`src/rtl/piece_writer_pkg.sv`:
```
// Shared types for the piece writer.
//   mode_t  : operation requested by the game-control FSM
//   state_t : piece_writer sequencer states
package piece_writer_pkg;

  typedef enum logic [1:0] {
    MODE_PLACE = 2'b00,
    MODE_ERASE = 2'b01,
    MODE_TRY   = 2'b10,
    MODE_PROBE = 2'b11
  } mode_t;

  typedef enum logic [1:0] {
    S_IDLE  = 2'b00,
    S_CHECK = 2'b01,
    S_WRITE = 2'b10,
    S_DONE  = 2'b11
  } state_t;

  // Modes that read the board before (possibly) writing it.
  function automatic logic is_check(mode_t m);
    return (m == MODE_TRY) || (m == MODE_PROBE);
  endfunction

endpackage

```
`src/rtl/piece_writer_if.sv`:
```
// Bundle between the game-control side (plus board RAM) and the piece writer.
//   en/mode/color/cell_addr : request from game control
//   busy/done/collision     : status back to game control
//   mem_we/mem_addr/mem_wdata/mem_rdata : single-port board RAM bus
// master = game control + RAM environment, slave = piece_writer.
interface piece_writer_if #(
  parameter int N_CELLS = 4,
  parameter int ADDR_W  = 8,
  parameter int DATA_W  = 8
);
  logic                      en;
  logic [1:0]                mode;
  logic [DATA_W-1:0]         color;
  logic [N_CELLS*ADDR_W-1:0] cell_addr;
  logic                      busy;
  logic                      done;
  logic                      collision;
  logic                      mem_we;
  logic [ADDR_W-1:0]         mem_addr;
  logic [DATA_W-1:0]         mem_wdata;
  logic [DATA_W-1:0]         mem_rdata;

  modport master (
    output en, mode, color, cell_addr, mem_rdata,
    input  busy, done, collision, mem_we, mem_addr, mem_wdata
  );

  modport slave (
    input  en, mode, color, cell_addr, mem_rdata,
    output busy, done, collision, mem_we, mem_addr, mem_wdata
  );
endinterface

```
`src/rtl/piece_writer_cell_select.sv`:
```
// Picks cell[idx] out of the flattened cell list and flags whether it lies
// on the board. idx values >= N_CELLS select address 0 and report out of range.
//   cells    : flattened cell addresses, cell i at [i*ADDR_W +: ADDR_W]
//   idx      : cell index
//   addr     : selected address
//   in_range : addr < BOARD_CELLS
module piece_writer_cell_select #(
  parameter int N_CELLS     = 4,
  parameter int ADDR_W      = 8,
  parameter int BOARD_CELLS = 200,
  parameter int IDX_W       = $clog2(N_CELLS + 1)
) (
  input  logic [N_CELLS*ADDR_W-1:0] cells,
  input  logic [IDX_W-1:0]          idx,
  output logic [ADDR_W-1:0]         addr,
  output logic                      in_range
);

  logic hit;

  always_comb begin
    addr = '0;
    hit  = 1'b0;
    for (int i = 0; i < N_CELLS; i++) begin
      if (idx == IDX_W'(i)) begin
        addr = cells[i*ADDR_W +: ADDR_W];
        hit  = 1'b1;
      end
    end
    in_range = hit && (int'(addr) < BOARD_CELLS);
  end

endmodule

```
`src/rtl/piece_writer.sv`:
```
// Writes the N cells of a piece into the board RAM, with erase, collision
// check (try-place / probe) and a guard for wall/floor addresses.
//   clk : system clock (rising edge)
//   rst : synchronous active-low reset
//   bus : request/status and board RAM bus (slave side)
//
//   state   | meaning
//   --------+-----------------------------------------------------------
//   S_IDLE  | waiting for en; captures mode, colour and cells
//   S_CHECK | N+1 cycles: address cell j, evaluate rdata of cell j-1
//   S_WRITE | N cycles: write colour/EMPTY to each on-board cell
//   S_DONE  | one-cycle done pulse, then back to idle
module piece_writer
  import piece_writer_pkg::*;
#(
  parameter int                N_CELLS     = 4,
  parameter int                ADDR_W      = 8,
  parameter int                DATA_W      = 8,
  parameter int                BOARD_CELLS = 200,
  parameter logic [DATA_W-1:0] EMPTY       = '0
) (
  input logic           clk,
  input logic           rst,
  piece_writer_if.slave bus
);

  localparam int IDX_W = $clog2(N_CELLS + 1);

  state_t                    state, state_nxt;
  logic [IDX_W-1:0]          idx, idx_nxt;
  mode_t                     mode_q;
  logic [DATA_W-1:0]         color_q;
  logic [N_CELLS*ADDR_W-1:0] cells_q;
  logic                      acc, acc_nxt;
  logic                      collision_q, collision_nxt;
  logic                      prev_oor;
  logic [ADDR_W-1:0]         sel_addr;
  logic                      sel_in_range;

  piece_writer_cell_select #(
    .N_CELLS(N_CELLS), .ADDR_W(ADDR_W), .BOARD_CELLS(BOARD_CELLS), .IDX_W(IDX_W)
  ) u_sel (
    .cells    (cells_q),
    .idx      (idx),
    .addr     (sel_addr),
    .in_range (sel_in_range)
  );

  always_ff @(posedge clk) begin
    if (!rst) begin
      state       <= S_IDLE;
      idx         <= '0;
      mode_q      <= MODE_PLACE;
      color_q     <= '0;
      cells_q     <= '0;
      acc         <= 1'b0;
      collision_q <= 1'b0;
      prev_oor    <= 1'b0;
    end else begin
      state       <= state_nxt;
      idx         <= idx_nxt;
      acc         <= acc_nxt;
      collision_q <= collision_nxt;
      // Range result of the cell addressed this cycle, used next cycle
      // alongside its read data.
      prev_oor    <= !sel_in_range;
      if (state == S_IDLE && bus.en) begin
        mode_q  <= mode_t'(bus.mode);
        color_q <= bus.color;
        cells_q <= bus.cell_addr;
      end
    end
  end

  always_comb begin
    state_nxt     = state;
    idx_nxt       = idx;
    acc_nxt       = acc;
    collision_nxt = collision_q;
    bus.mem_we    = 1'b0;
    bus.mem_addr  = '0;
    bus.mem_wdata = '0;
    bus.done      = 1'b0;
    bus.busy      = (state != S_IDLE);

    case (state)
      S_IDLE: begin
        if (bus.en) begin
          idx_nxt       = '0;
          acc_nxt       = 1'b0;
          collision_nxt = 1'b0;
          state_nxt     = is_check(mode_t'(bus.mode)) ? S_CHECK : S_WRITE;
        end
      end

      S_CHECK: begin
        bus.mem_addr = sel_addr;
        if (idx != '0)
          acc_nxt = acc | prev_oor | (bus.mem_rdata != EMPTY);
        if (idx == IDX_W'(N_CELLS)) begin
          idx_nxt       = '0;
          collision_nxt = acc_nxt;
          state_nxt     = (mode_q == MODE_TRY && !acc_nxt) ? S_WRITE : S_DONE;
        end else begin
          idx_nxt = idx + IDX_W'(1);
        end
      end

      S_WRITE: begin
        if (sel_in_range) begin
          bus.mem_we    = 1'b1;
          bus.mem_addr  = sel_addr;
          bus.mem_wdata = (mode_q == MODE_ERASE) ? EMPTY : color_q;
        end
        if (idx == IDX_W'(N_CELLS - 1)) begin
          idx_nxt   = '0;
          state_nxt = S_DONE;
        end else begin
          idx_nxt = idx + IDX_W'(1);
        end
      end

      S_DONE: begin
        bus.done  = 1'b1;
        state_nxt = S_IDLE;
      end

      default: state_nxt = S_IDLE;
    endcase

    bus.collision = collision_q;
  end

endmodule

```
`src/flat_wrapper.sv`:
```
// flat-port wrapper written by rule: the top's interface ports become plain ports
module piece_writer_flat import piece_writer_pkg::*;
#(
  parameter int                N_CELLS     = 4,
  parameter int                ADDR_W      = 8,
  parameter int                DATA_W      = 8,
  parameter int                BOARD_CELLS = 200,
  parameter logic [DATA_W-1:0] EMPTY       = '0
)
  (clk, rst, bus_en, bus_mode, bus_color, bus_cell_addr, bus_mem_rdata, bus_busy, bus_done, bus_collision, bus_mem_we, bus_mem_addr, bus_mem_wdata);
  piece_writer_if #(.N_CELLS(N_CELLS), .ADDR_W(ADDR_W), .DATA_W(DATA_W)) bus_i ();
  input logic clk;
  input logic rst;
  input wire logic [$bits(bus_i.en)-1:0] bus_en;
  input wire logic [$bits(bus_i.mode)-1:0] bus_mode;
  input wire logic [$bits(bus_i.color)-1:0] bus_color;
  input wire logic [$bits(bus_i.cell_addr)-1:0] bus_cell_addr;
  input wire logic [$bits(bus_i.mem_rdata)-1:0] bus_mem_rdata;
  output wire logic [$bits(bus_i.busy)-1:0] bus_busy;
  output wire logic [$bits(bus_i.done)-1:0] bus_done;
  output wire logic [$bits(bus_i.collision)-1:0] bus_collision;
  output wire logic [$bits(bus_i.mem_we)-1:0] bus_mem_we;
  output wire logic [$bits(bus_i.mem_addr)-1:0] bus_mem_addr;
  output wire logic [$bits(bus_i.mem_wdata)-1:0] bus_mem_wdata;
  assign bus_i.en = bus_en;
  assign bus_i.mode = bus_mode;
  assign bus_i.color = bus_color;
  assign bus_i.cell_addr = bus_cell_addr;
  assign bus_i.mem_rdata = bus_mem_rdata;
  assign bus_busy = bus_i.busy;
  assign bus_done = bus_i.done;
  assign bus_collision = bus_i.collision;
  assign bus_mem_we = bus_i.mem_we;
  assign bus_mem_addr = bus_i.mem_addr;
  assign bus_mem_wdata = bus_i.mem_wdata;
  piece_writer #(.N_CELLS(N_CELLS), .ADDR_W(ADDR_W), .DATA_W(DATA_W), .BOARD_CELLS(BOARD_CELLS), .EMPTY(EMPTY)) u_core (.clk(clk), .rst(rst), .bus(bus_i));
endmodule
```
`config.mk`:
```
export PLATFORM = asap7
export DESIGN_NAME = piece_writer_flat
export DESIGN_NICKNAME = d
export VERILOG_FILES = /design/src/rtl/piece_writer_pkg.sv /design/src/rtl/piece_writer_if.sv /design/src/rtl/piece_writer_cell_select.sv /design/src/rtl/piece_writer.sv /design/src/flat_wrapper.sv
export SDC_FILE = /design/constraint.sdc
export NUM_CORES = 1
export LEC_CHECK = 0
export ABC_AREA = 1
export BUFFER_PORTS_ARGS = -buffer_cell BUFx2_ASAP7_75t_R
export CORE_ASPECT_RATIO = 1.25
export CORE_UTILIZATION = 34
export CORNER = BC
export CTS_CLUSTER_SIZE = 30
export DETAILED_ROUTE_END_ITERATION = 16
export PLACE_DENSITY_LB_ADDON = 0.05
export SLEW_MARGIN = 5
export SYNTH_ARGS = -nofsm -noshare
export SYNTH_HDL_FRONTEND = slang
export SYNTH_SLANG_ARGS = --single-unit
```
`constraint.sdc`:
```
# times in ps, capacitances in fF
create_clock -name clk -period 180 [get_ports clk]
set_input_delay 0 -clock clk [delete_from_list [all_inputs] [get_ports clk]]
set_output_delay 0 -clock clk [all_outputs]
set_load 2 [all_outputs]
```
# After elaboration in Yosys (flattened, before gate mapping)
# Cells that the tools add are included.
totals:
  register_bits: 50
op_classes:
  n_reduce_logical: 17
  bitwise: 2
  addsub: 1
  n_mux: 32
  eq_ne: 14
  n_lt_le_gt_ge: 1
ops:
  columns: ["operator", "n"]
  rows:
  - ["8-bit 2-to-1 mux", 8]
  - ["8-bit one-hot mux with 2 select lines", 1]
  - ["1-bit 2-to-1 mux", 12]
  - ["2-bit == test (second input constant)", 5]
  - ["3-bit 2-to-1 mux", 3]
  - ["3-bit one-hot mux with 3 select lines", 1]
  - ["8-bit < comparator (second input constant)", 1]
  - ["2-bit 2-to-1 mux", 4]
  - ["2-bit one-hot mux with 4 select lines", 1]
  - ["8-bit nonzero test", 1]
  - ["3-bit by 2-bit == test with 1-bit output (second input constant)", 2]
  - ["3-bit AND reduction", 2]
  - ["3-bit nonzero test", 2]
  - ["2-bit by 1-bit == test with 1-bit output (second input constant)", 2]
  - ["2-bit by 1-bit inequality test with 1-bit output (second input constant)", 2]
  - ["1-bit one-hot mux with 2 select lines", 2]
  - ["2-bit AND reduction", 2]
  - ["2-bit nonzero test", 2]
  - ["3-bit by 1-bit adder with 3-bit output (second input constant)", 1]
  - ["3-bit by 1-bit == test with 1-bit output (second input constant)", 1]
  - ["3-bit == test (second input constant)", 1]
  - ["1-bit logical AND", 3]
  - ["3-bit zero test", 1]
  - ["1-bit zero test", 2]
  - ["4 further kinds", 5]

# Depth between registers and ports, before layout
# Gate-level depths: netlist of run 1.
depth:
  ltp_word: 9
  depth_mapped: 11
  depth_no_buf: 9

# Hierarchy
# From an unflattened synthesis of run 1, not the netlist that was laid out.
hier_totals:
  cells_unflattened: 351
  hier_area_um2: 42.778
by_module_without_submodules:
  columns: ["module", "cells_each", "instances", "seq_area_each_um2", "area_each_um2"]
  rows:
  - ["piece_writer", 283, 1, 14.580, 36.260]
  - ["piece_writer_cell_select", 68, 1, 0.000, 6.517]

# Worst setup path after synthesis of run 1
# OpenSTA, ideal clock, no wires.
synth_timing:
  path_kind: "register to output"
  start: "reg u_core.idx[1]"
  end: "out bus_mem_addr[0]"
  arrival_ps: 210.0
  slack_ps: -30.0
  stages_incl_launch_ff: 11
  path_buffers: 1
  t_required_ps: 180.0
  cell_sequence: "DFFHQNx1 -> INVx2 -> NOR2x2 -> NAND2x2 -> NOR2x1 -> AOI21x1 -> NAND2x1 -> OAI21x1 -> NAND3x2 -> BUFx12f -> AOI21x1"
synth_via:
  elab_chain_len: 9
  word_cells_on_any_way: 16
synth_lines:
  columns: ["element", "line_no", "source"]
  rows:
  - ["from (decl)", "piece_writer.sv:30", "logic [IDX_W-1:0] idx, idx_nxt;"]
  - ["from (signal assigned)", "piece_writer.sv:61", "idx <= idx_nxt;"]
  - ["3-bit zero test", "piece_writer_cell_select.sv:25", "if (idx == IDX_W'(i)) begin"]
  - ["8-bit 2-to-1 mux (4 in a row)", "piece_writer_cell_select.sv:25", null]
  - ["8-bit < comparator", "piece_writer_cell_select.sv:30", "in_range = hit && (int'(addr) < BOARD_CELLS);"]
  - ["1-bit logical AND", "piece_writer_cell_select.sv:30", null]
  - ["8-bit 2-to-1 mux", "piece_writer.sv:110", "if (sel_in_range) begin"]
  - ["8-bit one-hot mux with 2 select lines *", "piece_writer.sv:86", "case (state)"]
  - ["to (decl)", "flat_wrapper.sv:23", "output wire logic [$bits(bus_i.mem_addr)-1:0] bus_mem_addr;"]
# Every way passes the cells marked *; elsewhere a longest branch is shown, timed or not.

# Final worst setup path of run 1
layout_timing:
  start: "reg u_core.idx[0]"
  end: "out bus_mem_wdata[1]"
layout_via:
  elab_chain_len: 9
  word_cells_on_any_way: 16
layout_lines:
  columns: ["element", "line_no", "source"]
  rows:
  - ["3-bit zero test", "piece_writer_cell_select.sv:25", null]
  - ["8-bit 2-to-1 mux (4 in a row)", "piece_writer_cell_select.sv:25", null]
  - ["8-bit < comparator", "piece_writer_cell_select.sv:30", null]
  - ["1-bit logical AND *", "piece_writer_cell_select.sv:30", null]
  - ["8-bit 2-to-1 mux *", "piece_writer.sv:110", null]
  - ["8-bit 2-to-1 mux *", "piece_writer.sv:86", null]
  - ["to (decl)", "flat_wrapper.sv:24", "output wire logic [$bits(bus_i.mem_wdata)-1:0] bus_mem_wdata;"]
# Marked as above.

==> metrics.md, run 1 <==
| Metric | Value |
|---|---|
| Status | finished, violations left |
| Failing checks | setup timing |
| Clock latency on the worst-skew pair | 43 ps |
| First-pass GRT wire length | 1.55 mm |
| Syn nets | 377 |
| RSZ-0062 raised after global routing | yes |
| Drt first-iter violations | 56 |
| Wl on M2 | 373 um |
| Reg clk slew, reported paths | 20 ps |
| Total core area | 115 um2 |
| Pre-CTS setup slack | -35.9 ps |
| Ratio of cells with drive above 1 in the final layout | 53.5% |
| CP Data Arrival Time | 263 ps |
| Clock share of power | 17.1% |
| M4 wire len | 65 um |
| Routed WL per cell | 1.63 um |
| Period utilization | 146% |
| Total grt overflow | 0 |
| WP buf/inv | 3 |
| Fin. max-slew vios | 0 |
| Final min period | 263 ps |
| Commonest register cell after synthesis | DFFHQNx1 |
| Cells after DPL | 497 |
| Die area | 167 um2 |
| Switching Share | 34.7% |
| Crit-path max FO | 5 |
| Post-synth ARST share | 0% |
| M3 WL | 455 um |
| Final setup violation count | 20 |
| Clock skew | 2.46 ps |
| Initial DRT Pass Iterations | 4 |
| YS warnings | 1 |
| Post-Syn Instances | 324 |
| Htree depth | 2 |
| Filler Cells Inserted | 625 |
| Slack of the critical path | -83.2 ps |
| CTS root buf | BUFx4 |
| Mean Syn Cell Area | 0.125 um2 |
| Ranking of synthesized cells by area | DFFHQNx1 (36%), NOR2x1 (7.8%), OA211x2 (7.2%) |
| Setup TNS | -1402 ps |
| Slew headroom | 74.5% |
| Number of routed nets with antenna violations | 0 |
| Mapped Area | 40.5 um2 |
| Req. time, crit path | 180 ps |
| Starting Density | 35.0% |
| Die W | 11.8 um |
| Seq pwr share | 37.2% |
| Netlist cell types | 29 |
| Top delay family on crit path | simple AND/OR/NAND/NOR gates |
| Vias in the first global route | 3350 |
| Finished Layout Cells | 576 |
| CTS Buf Count | 5 |
| Flops & latches, synth | 50 |
| RD Place Congestion | 0.559 |
| Max incr delay on CP | 59 ps |
| Total GRT Usage | 7.20% |
| Routed WL | 937 um |
| Peak VDD IR | 6.02 mV |
| CTS Sinks | 50 |
| Final core utilization | 49.0% |
| Die Ht | 14.2 um |
| Power per cell area | 26800 nW/um2 |
| Post-synth top area cell | DFFHQNx1 |
| I/O Buffers | 72 |
| CP Launch Type | flop |
| Min-Delay Path Class | input port to flop |
| Vias | 3377 |
| Critical Path End Type | primary output |
| CTS max path bufs | 2 |
| Highest metal used | M5 |
| Fmax | 3.80 GHz |
| Worst slew pin tran | 81.8 ps |
| Num ports | 73 |
| Row cnt | 44 |
| CTS tree | done |
| Vias per cell | 5.86 |
| Net Sw Power | 0.527 mW |
| Nets | 540 |
| Largest net degree at the start of global routing | 45 |
| Max-cap viol count | 0 |
| Layout area overhead | 40.0% |
| Post-route DRC | 0 |
| Seq/Total Area, Yosys | 36.0% |
| Hold Fails Final Rpt | 0 |
| Internal | 0.992 mW |
| CP cell instances | INVx2 > NOR2x2 > NAND2x2 > OAI21x1 > NOR2x1 > NAND2x1 > OAI21x1 > NAND3x2 > BUFx6f > NOR2x1 > BUFx3 |
| Gate power share | 45.7% |
| Critical-path top delay cell | DFFHQNx2 |
| Crit Path Category | flop to primary output |
| Yosys top cell area share | 36.0% |
| Pleak | 37.0 nW |
| Min Hold Slack | 3.67 ps |
| Dpl hpwl | 705 um |
| Diode count | 0 |
cells in the final DEF, fill, tap and decap left out, types with 2 or more instances in the layout:
cell type	n
NAND2x2	4
OAI21x1	7
DFFHQNx1	48
NOR2x2	10
NOR2x1	31
OA211x2	25
BUFx6f	9
OR3x1	2
AO32x1	2
BUFx4	5
BUFx3	50
AND3x1	3
INVx2	6
DFFHQNx2	2
AND2x2	18
NAND3x1	8
INVx3	2
INVx1	37
AOI221x1	2
OR4x1	25
AO21x1	30
NAND2x1	14
AOI21x1	15
BUFx2	119
OA21x2	6
power by group through the flow:
stage | logic (mW) | clock network, mW | registers, mW
3_5_place_dp | 0.625 | 0 | 0.582
3_3_place_gp | 0.626 | 0 | 0.582
2_1_floorplan | 0.472 | 0 | 0.575
5_1_grt | 0.730 | 0.277 | 0.569
4_1_cts | 0.680 | 0.267 | 0.566
6_report | 0.695 | 0.259 | 0.565
flip-flops by register name (all words and copies together), names as in the netlist:
register,cells
u_core.acc,1
u_core.mode_q,2
u_core.state,2
u_core.prev_oor,1
u_core.bus.collision,1
u_core.cells_q,32
u_core.idx,3
u_core.color_q,8
worst paths after layout:
| check | from | to | slack (ps) | cells past startpoint |
|---|---|---|---|---|
| min | bus_cell_addr[13] | u_core.cells_q[13] | 4 | 4 |
| min reg2reg | u_core.bus.collision | u_core.bus.collision | 47 | 2 |
| max | u_core.idx[0] | bus_mem_wdata[1] | -83 | 11 |
| max reg2reg | u_core.idx[0] | u_core.prev_oor | -9 | 9 |
what timing repair did:
item	4_1_cts	5_1_grt
pin swaps	15	12
hold buffers	63	0
gates resized for setup	19	10
setup buffers	5	4
endpoints found under the setup margin	20	21
hold endpoints to repair	49	0
synth_stat cells (all sizes together) (3+ instances only):
master and number:
INV 45, OA211 25, AND2 18, NAND2 18
AND3 3, DFFHQN 50, NAND3 9, AOI21 15
NOR2 41, OR4 25, OA21 6, OAI21 7
BUF 21, AO21 30
layout make-up:
cell class                 count  area, um2  area share (%)
clock buffer                   8      0.933            1.65
inverter                      45       2.11            3.73
multi-input combinational    208       22.1            39.1
sequential                    50       14.6            25.8
tap                           88       2.57            4.53
timing repair buffer         177       14.3            25.2
layer usage:
| layer | vias up | global-route usage [%] |
|---|---|---|
| M1 | 1424 | - |
| M4 | 39 | 2.52 |
| M2 | 1785 | 15.3 |
| M7 | - | 0 |
| M5 | 0 | 2.55 |
| M6 | 0 | 0 |
| M3 | 129 | 14.6 |
cell families (layout without fill, tap and decap cells):
family / after synthesis / after routing / share of synthesized area, %
flip-flops: 50 / 50 / 36.0
buffers and inverters: 66 / 230 / 10.0
AND/OR/NAND/NOR: 118 / 118 / 29.7
AO/OA/AOI/OAI: 90 / 90 / 24.2
tightest hold or removal path, cell delays in order:
cell	delay, ps
BUFx2	10
BUFx2	11
OR4x1	10
OA211x2	16
per-stage QoR:
step                      cell area [um2]  total power [mW]
after floorplan                      40.5              1.05
after global placement               49.7              1.21
after detailed placement             49.7              1.21
after CTS                            55.9              1.51
after global routing                 56.6              1.58
final                                56.6              1.52
Power figures use the tool's default switching activity.
==> run 2: changes to the inputs <==
==> constraint.sdc (replaced) <==
# times in ps, capacitances in fF
create_clock -name clk -period 180 [get_ports clk]
set_input_delay 0 -clock clk [delete_from_list [all_inputs] [get_ports clk]]
set_output_delay 0 -clock clk [all_outputs]
set_load 10 [all_outputs]
==> metrics.md, run 2 (same netlist as run 1, synthesis figures left out) <==
| Metric | Value |
|---|---|
| Final min period | 268 ps (was 263 ps) |
| Layout area overhead | 40.9% (was 40.0%) |
| RSZ-0062 raised after global routing | yes (unchanged) |
| Max incr delay on CP | 58 ps (was 59 ps) |
| Commonest non-fill, non-tap cell in the layout | BUFx2 (unchanged) |
| Critical Path End Type | primary output (unchanged) |
| Diode count | 0 (unchanged) |
| CP Data Arrival Time | 268 ps (was 263 ps) |
| Htree depth | 2 (unchanged) |
| Wl on M2 | 400 um (was 373 um) |
| Cells after DPL | 494 (was 497) |
| Routed WL per cell | 1.68 um (was 1.63 um) |
| Starting Density | 35.0% (unchanged) |
| Internal | 0.976 mW (was 0.992 mW) |
| Gate power share | 48.2% (was 45.7%) |
| Vias per cell | 5.79 (was 5.86) |
| Vias in the first global route | 3378 (was 3350) |
| Most frequent cells in the layout | BUFx2 (116), DFFHQNx1 (48), INVx1 (37) (was BUFx2 (119), BUFx3 (50), DFFHQNx1 (48)) |
| Max reg flops | 32 (unchanged) |
| M4 wire len | 60 um (was 65 um) |
| Net Sw Power | 0.595 mW (was 0.527 mW) |
| Pre-CTS setup slack | -44.5 ps (was -35.9 ps) |
| Drt first-iter violations | 88 (was 56) |
| CTS Buf Count | 5 (unchanged) |
| First-pass GRT wire length | 1.59 mm (was 1.55 mm) |
| CTS tree | done (unchanged) |
| Reg clk slew, reported paths | 23 ps (was 20 ps) |
| Number of routed nets with antenna violations | 0 (unchanged) |
| Top delay family on crit path | simple AND/OR/NAND/NOR gates (unchanged) |
| Post-route DRC | 0 (unchanged) |
| Peak VDD IR | 6.15 mV (was 6.02 mV) |
| Hold Fails Final Rpt | 0 (unchanged) |
| CTS root buf | BUFx4 (unchanged) |
| CTS max path bufs | 2 (unchanged) |
| Finished Layout Cells | 570 (was 576) |
| I/O Buffers | 72 (unchanged) |
| Highest metal used | M5 (unchanged) |
| Initial DRT Pass Iterations | 4 (unchanged) |
| CTS Sinks | 50 (unchanged) |
| Clock skew | 3.32 ps (was 2.46 ps) |
| Final setup violation count | 21 (was 20) |
| Die W | 11.8 um (unchanged) |
| Ratio of cells with drive above 1 in the final layout | 53.3% (was 53.5%) |
| Nets | 534 (was 540) |
| Switching Share | 37.9% (was 34.7%) |
| Top reg by flops | u_core.cells_q (unchanged) |
| Dpl hpwl | 706 um (was 705 um) |
| Fmax | 3.74 GHz (was 3.80 GHz) |
| CP Launch Type | flop (unchanged) |
| Vias | 3302 (was 3377) |
| Clock latency on the worst-skew pair | 45 ps (was 43 ps) |
| Largest net degree at the start of global routing | 26 (was 45) |
| Fin. max-slew vios | 0 (unchanged) |
| Die Ht | 14.2 um (unchanged) |
| M3 WL | 458 um (was 455 um) |
| Crit-path max FO | 8 (was 5) |
| Worst slew pin tran | 56.4 ps (was 81.8 ps) |
| Req. time, crit path | 180 ps (about the same) |
| Pleak | 37.5 nW (was 37.0 nW) |
| Slack of the critical path | -87.6 ps (was -83.2 ps) |
| Critical-path top delay cell | DFFHQNx2 (unchanged) |
| CP cell instances | BUFx3 > NOR2x2 > NAND2x2 > OAI21x1 > NOR2x1 > NOR2x1 > OAI21x1 > NAND3x2 > BUFx6f > AOI21x1 > BUFx6f (was INVx2 > NOR2x2 > NAND2x2 > OAI21x1 > NOR2x1 > NAND2x1 > OAI21x1 > NAND3x2 > BUFx6f > NOR2x1 > BUFx3) |
| Crit Path Category | flop to primary output (unchanged) |
| Seq pwr share | 36.2% (was 37.2%) |
| Die area | 167 um2 (unchanged) |
| Total core area | 115 um2 (unchanged) |
| Period utilization | 149% (was 146%) |
| Min-Delay Path Class | input port to flop (unchanged) |
| Max-cap viol count | 0 (unchanged) |
| RD Place Congestion | 0.544 (was 0.559) |
| Power per cell area | 27600 nW/um2 (was 26800 nW/um2) |
| Failing checks | setup timing (unchanged) |
| Status | finished, violations left (unchanged) |
| Slew headroom | 82.4% (was 74.5%) |
| Clock share of power | 15.6% (was 17.1%) |
| Top Registers | u_core.cells_q: 32 flops, u_core.color_q: 8 flops, u_core.idx: 3 flops (unchanged) |
| Row cnt | 44 (unchanged) |
| Routed WL | 959 um (was 937 um) |
| WP buf/inv | 3 (unchanged) |
| Num ports | 73 (unchanged) |
| Total GRT Usage | 7.44% (was 7.20%) |
| Total grt overflow | 0 (unchanged) |
run 2: power groups by stage:
stage | clock network (mW) | registers (mW) | logic [mW]
after floorplan | 0 | 0.575 | 0.531
after detailed placement | 0 | 0.587 | 0.668
after global placement | 0 | 0.587 | 0.668
after CTS | 0.253 | 0.570 | 0.752
final | 0.246 | 0.569 | 0.756
after global routing | 0.262 | 0.573 | 0.792
run 2: routing by layer:
| metal | global-route usage, % | vias up |
|---|---|---|
| M1 | - | 1412 |
| M2 | 16.4 | 1722 |
| M3 | 15.1 | 127 |
| M4 | 2.32 | 41 |
| M5 | 2.30 | 0 |
| M6 | 0 | 0 |
| M7 | 0 | - |
run 2: through the flow:
step	hold slack, ps	utilization [%]	cell area (um2)	setup TNS (ps)	power, mW
after floorplan	10.3	-	40.5	-610	1.11
after global placement	28.5	42.7	49.3	-745	1.25
after detailed placement	28.7	42.7	49.3	-792	1.25
after CTS	2.04	49.1	56.6	-1523	1.57
after global routing	1.53	49.4	57.0	-1683	1.63
final	2.75	49.4	57.0	-1481	1.57
run 2: final timing paths:
| path | startpoint | endpoint | slack, ps | cells after the start |
|---|---|---|---|---|
| worst max register to register | u_core.idx[1] | u_core.prev_oor | -13 | 9 |
| worst min-delay path | bus_cell_addr[20] | u_core.cells_q[20] | 3 | 5 |
| worst max-delay path | u_core.idx[1] | bus_mem_addr[3] | -88 | 11 |
| worst min register to register | u_core.bus.collision | u_core.bus.collision | 46 | 2 |
run 2: area by class of cell:
| class | instances | area [um2] |
|---|---|---|
| clock buffer | 8 | 0.860 |
| multi-input combinational | 208 | 22.2 |
| inverter | 45 | 2.11 |
| sequential | 50 | 14.6 |
| tap | 88 | 2.57 |
| fill | 663 | 58.5 |
| timing repair buffer | 171 | 14.6 |
run 2: repair_timing:
| item | CTS | global route |
|---|---|---|
| cloned | 1 | 0 |
| setup buffers | 5 | 3 |
| pin swaps | 9 | 1 |
| gates resized for setup | 60 | 3 |
| endpoints found under the hold margin | 44 | 0 |
| setup endpoints to repair | 21 | 21 |
| hold buffers | 61 | 0 |
run 2: worst min-delay path, stage by stage:
cell	delay, ps
BUFx2	10
BUFx2	12
BUFx2	12
AO21x1	13
AND2x2	14
==> run 3: changes to the inputs <==
--- a/config.mk
+++ b/config.mk
@@ -12,6 +12,7 @@
 export CORNER = BC
 export CTS_CLUSTER_SIZE = 30
 export DETAILED_ROUTE_END_ITERATION = 16
+export MAX_ROUTING_LAYER = M5
 export PLACE_DENSITY_LB_ADDON = 0.05
 export SLEW_MARGIN = 5
 export SYNTH_ARGS = -nofsm -noshare
==> constraint.sdc (replaced) <==
# times in ps, capacitances in fF
create_clock -name clk -period 242 [get_ports clk]
set_input_delay 0 -clock clk [delete_from_list [all_inputs] [get_ports clk]]
set_output_delay 0 -clock clk [all_outputs]
set_load 10 [all_outputs]
==> metrics.md, run 3 (same netlist as run 1, synthesis figures left out) <==
| Metric | Value |
|---|---|
| Critical Path End Type | primary output (unchanged) |
| Pre-CTS setup slack | 11.8 ps (was -44.5 ps) |
| CP Launch Type | flop (unchanged) |
| CTS root buf | BUFx4 (unchanged) |
| Max-cap viol count | 0 (unchanged) |
| Post-route DRC | 0 (unchanged) |
| RD Place Congestion | 0.547 (was 0.544) |
| Total grt overflow | 0 (unchanged) |
| Num ports | 73 (unchanged) |
| Fin. max-slew vios | 0 (unchanged) |
| Vias in the first global route | 3297 (was 3378) |
| Slack of the critical path | -23.8 ps (was -87.6 ps) |
| Total core area | 115 um2 (unchanged) |
| Status | finished, violations left (unchanged) |
| Max reg flops | 32 (unchanged) |
| Routed WL | 951 um (was 959 um) |
| Number of routed nets with antenna violations | 0 (unchanged) |
| Req. time, crit path | 242 ps (was 180 ps) |
| Final Power | 1.15 mW (was 1.57 mW) |
| Reg clk slew, reported paths | 22 ps (was 23 ps) |
| Layout area overhead | 37.9% (was 40.9%) |
| Htree depth | 2 (unchanged) |
| CTS Sinks | 50 (unchanged) |
| Top Registers | u_core.cells_q: 32 flops, u_core.color_q: 8 flops, u_core.idx: 3 flops (unchanged) |
| Worst slew pin tran | 82.6 ps (was 56.4 ps) |
| Starting Density | 35.0% (unchanged) |
| Hold Fails Final Rpt | 0 (unchanged) |
| CTS max path bufs | 2 (unchanged) |
| Die W | 11.8 um (unchanged) |
| CP Data Arrival Time | 266 ps (was 268 ps) |
| Cells after DPL | 477 (was 494) |
| Power per cell area | 20600 nW/um2 (was 27600 nW/um2) |
| I/O Buffers | 72 (unchanged) |
| Final setup violation count | 17 (was 21) |
| Drt first-iter violations | 42 (was 88) |
| Ratio of cells with drive above 1 in the final layout | 51.2% (was 53.3%) |
| Die Ht | 14.2 um (unchanged) |
| Diode count | 0 (unchanged) |
| Final min period | 266 ps |
| Final Cell Area | 55.8 um2 (was 57.0 um2) |
| RSZ-0062 raised after global routing | yes (unchanged) |
| Routed WL per cell | 1.70 um (was 1.68 um) |
| Initial DRT Pass Iterations | 6 (was 4) |
| Row cnt | 44 (unchanged) |
| Nets | 525 (was 534) |
| Clock latency on the worst-skew pair | 45 ps (about the same) |
| Peak VDD IR | 4.56 mV (was 6.15 mV) |
| Filler Cells Inserted | 671 (was 663) |
| Clock skew | 3.20 ps (was 3.32 ps) |
| CTS tree | done (unchanged) |
| Crit Path Category | flop to primary output (unchanged) |
| Crit-path max FO | 7 (was 8) |
| Top reg by flops | u_core.cells_q (unchanged) |
| CTS Buf Count | 5 (unchanged) |
| Pleak | 36.0 nW (was 37.5 nW) |
| Most frequent cells in the layout | BUFx2 (122), DFFHQNx1 (50), INVx1 (39) (was BUFx2 (116), DFFHQNx1 (48), INVx1 (37)) |
| Commonest non-fill, non-tap cell in the layout | BUFx2 (unchanged) |
| Min-Delay Path Class | input port to flop (unchanged) |
| Fmax | 3.76 GHz |
| Period utilization | 110% |
| Vias per cell | 5.84 (was 5.79) |
| Failing checks | setup timing (unchanged) |
| First-pass GRT wire length | 1.55 mm (was 1.59 mm) |
| Final core utilization | 48.3% (was 49.4%) |
| Finished Layout Cells | 561 (was 570) |
| Vias | 3278 (was 3302) |
| Largest net degree at the start of global routing | 34 (was 26) |
| Total GRT Usage | 9.50% (was 7.44%) |
| Dpl hpwl | 687 um (was 706 um) |
| Slew headroom | 74.2% (was 82.4%) |
| DP Area | 47.6 um2 (was 49.3 um2) |
| Die area | 167 um2 (unchanged) |
==> run 3: changes by cell type in the layout (fill, tap and decap cells not counted), moves of 2 or more <==
cell,before,now
BUFx3,32,19
NOR2x2,12,10
INVx1,37,39
BUFx4f,3,6
BUFx2,116,122
DFFHQNx2,2,0
NOR2x1,29,31
DFFHQNx1,48,50
BUFx6f,23,17
==> run 3: area by class of cell <==
class	count	area, um2	share of cell area [%]
inverter	45	2.07	3.71
timing repair buffer	162	13.5	24.3
tap	88	2.57	4.60
multi-input combinational	208	22.1	39.6
sequential	50	14.6	26.1
clock buffer	8	0.933	1.67
==> run 3: power breakdown <==
group | switching [mW] | leakage (nW) | internal (mW)
combinational | 0.302 | 27.1 | 0.237
clock | 0.101 | 0.739 | 0.0929
sequential | 0.0286 | 8.10 | 0.387
==> run 3: worst paths after layout <==
check | endpoint | depth (start not counted) | slack (ps) | start
setup / recovery | bus_mem_addr[1] | 12 | -24 | u_core.idx[1]
hold / removal | u_core.cells_q[25] | 4 | 3 | bus_cell_addr[25]
setup reg to reg | u_core.cells_q[21] | 6 | 51 | u_core.state[1]
hold reg to reg | u_core.bus.collision | 2 | 46 | u_core.bus.collision
==> run 3: per-stage QoR <==
stage | setup TNS (ps) | hold WS (ps)
after floorplan | 0 | 10.3
after global placement | 0 | 28.6
after detailed placement | 0 | 28.8
after CTS | -417 | 2.47
after global routing | -541 | 2.28
final | -370 | 3.06
==> run 3: worst max-delay path: stages, from the launching register on <==
cell and delay [ps]:
DFFHQNx1 40, BUFx3 20, INVx2 8, NOR2x2 17, NAND2x2 16, NOR2x1 12, AOI21x1 13, NAND2x1 10
OAI21x1 18, NAND3x2 13, BUFx6f 19, AOI21x1 12, BUFx6f 19
==> run 3: what timing repair did <==
action | in CTS | in global routing
hold endpoints to repair | 44 | 0
gates resized for setup | 59 | 0
endpoints found under the setup margin | 17 | 17
pin swaps | 5 | 2
setup buffers | 7 | 2
hold buffers | 66 | 0
gates cloned | 1 | 0
==> run 3: per-layer routing <==
| metal | track usage, % | routed length [um] | share of wire [%] |
|---|---|---|---|
| M3 | 14.5 | 437 | 46 |
| M5 | 2.45 | 43 | 4.5 |
| M6 | - | 0 | 0 |
| M2 | 16.7 | 425 | 45 |
| M7 | - | 0 | 0 |
| M4 | 1.89 | 44 | 4.6 |
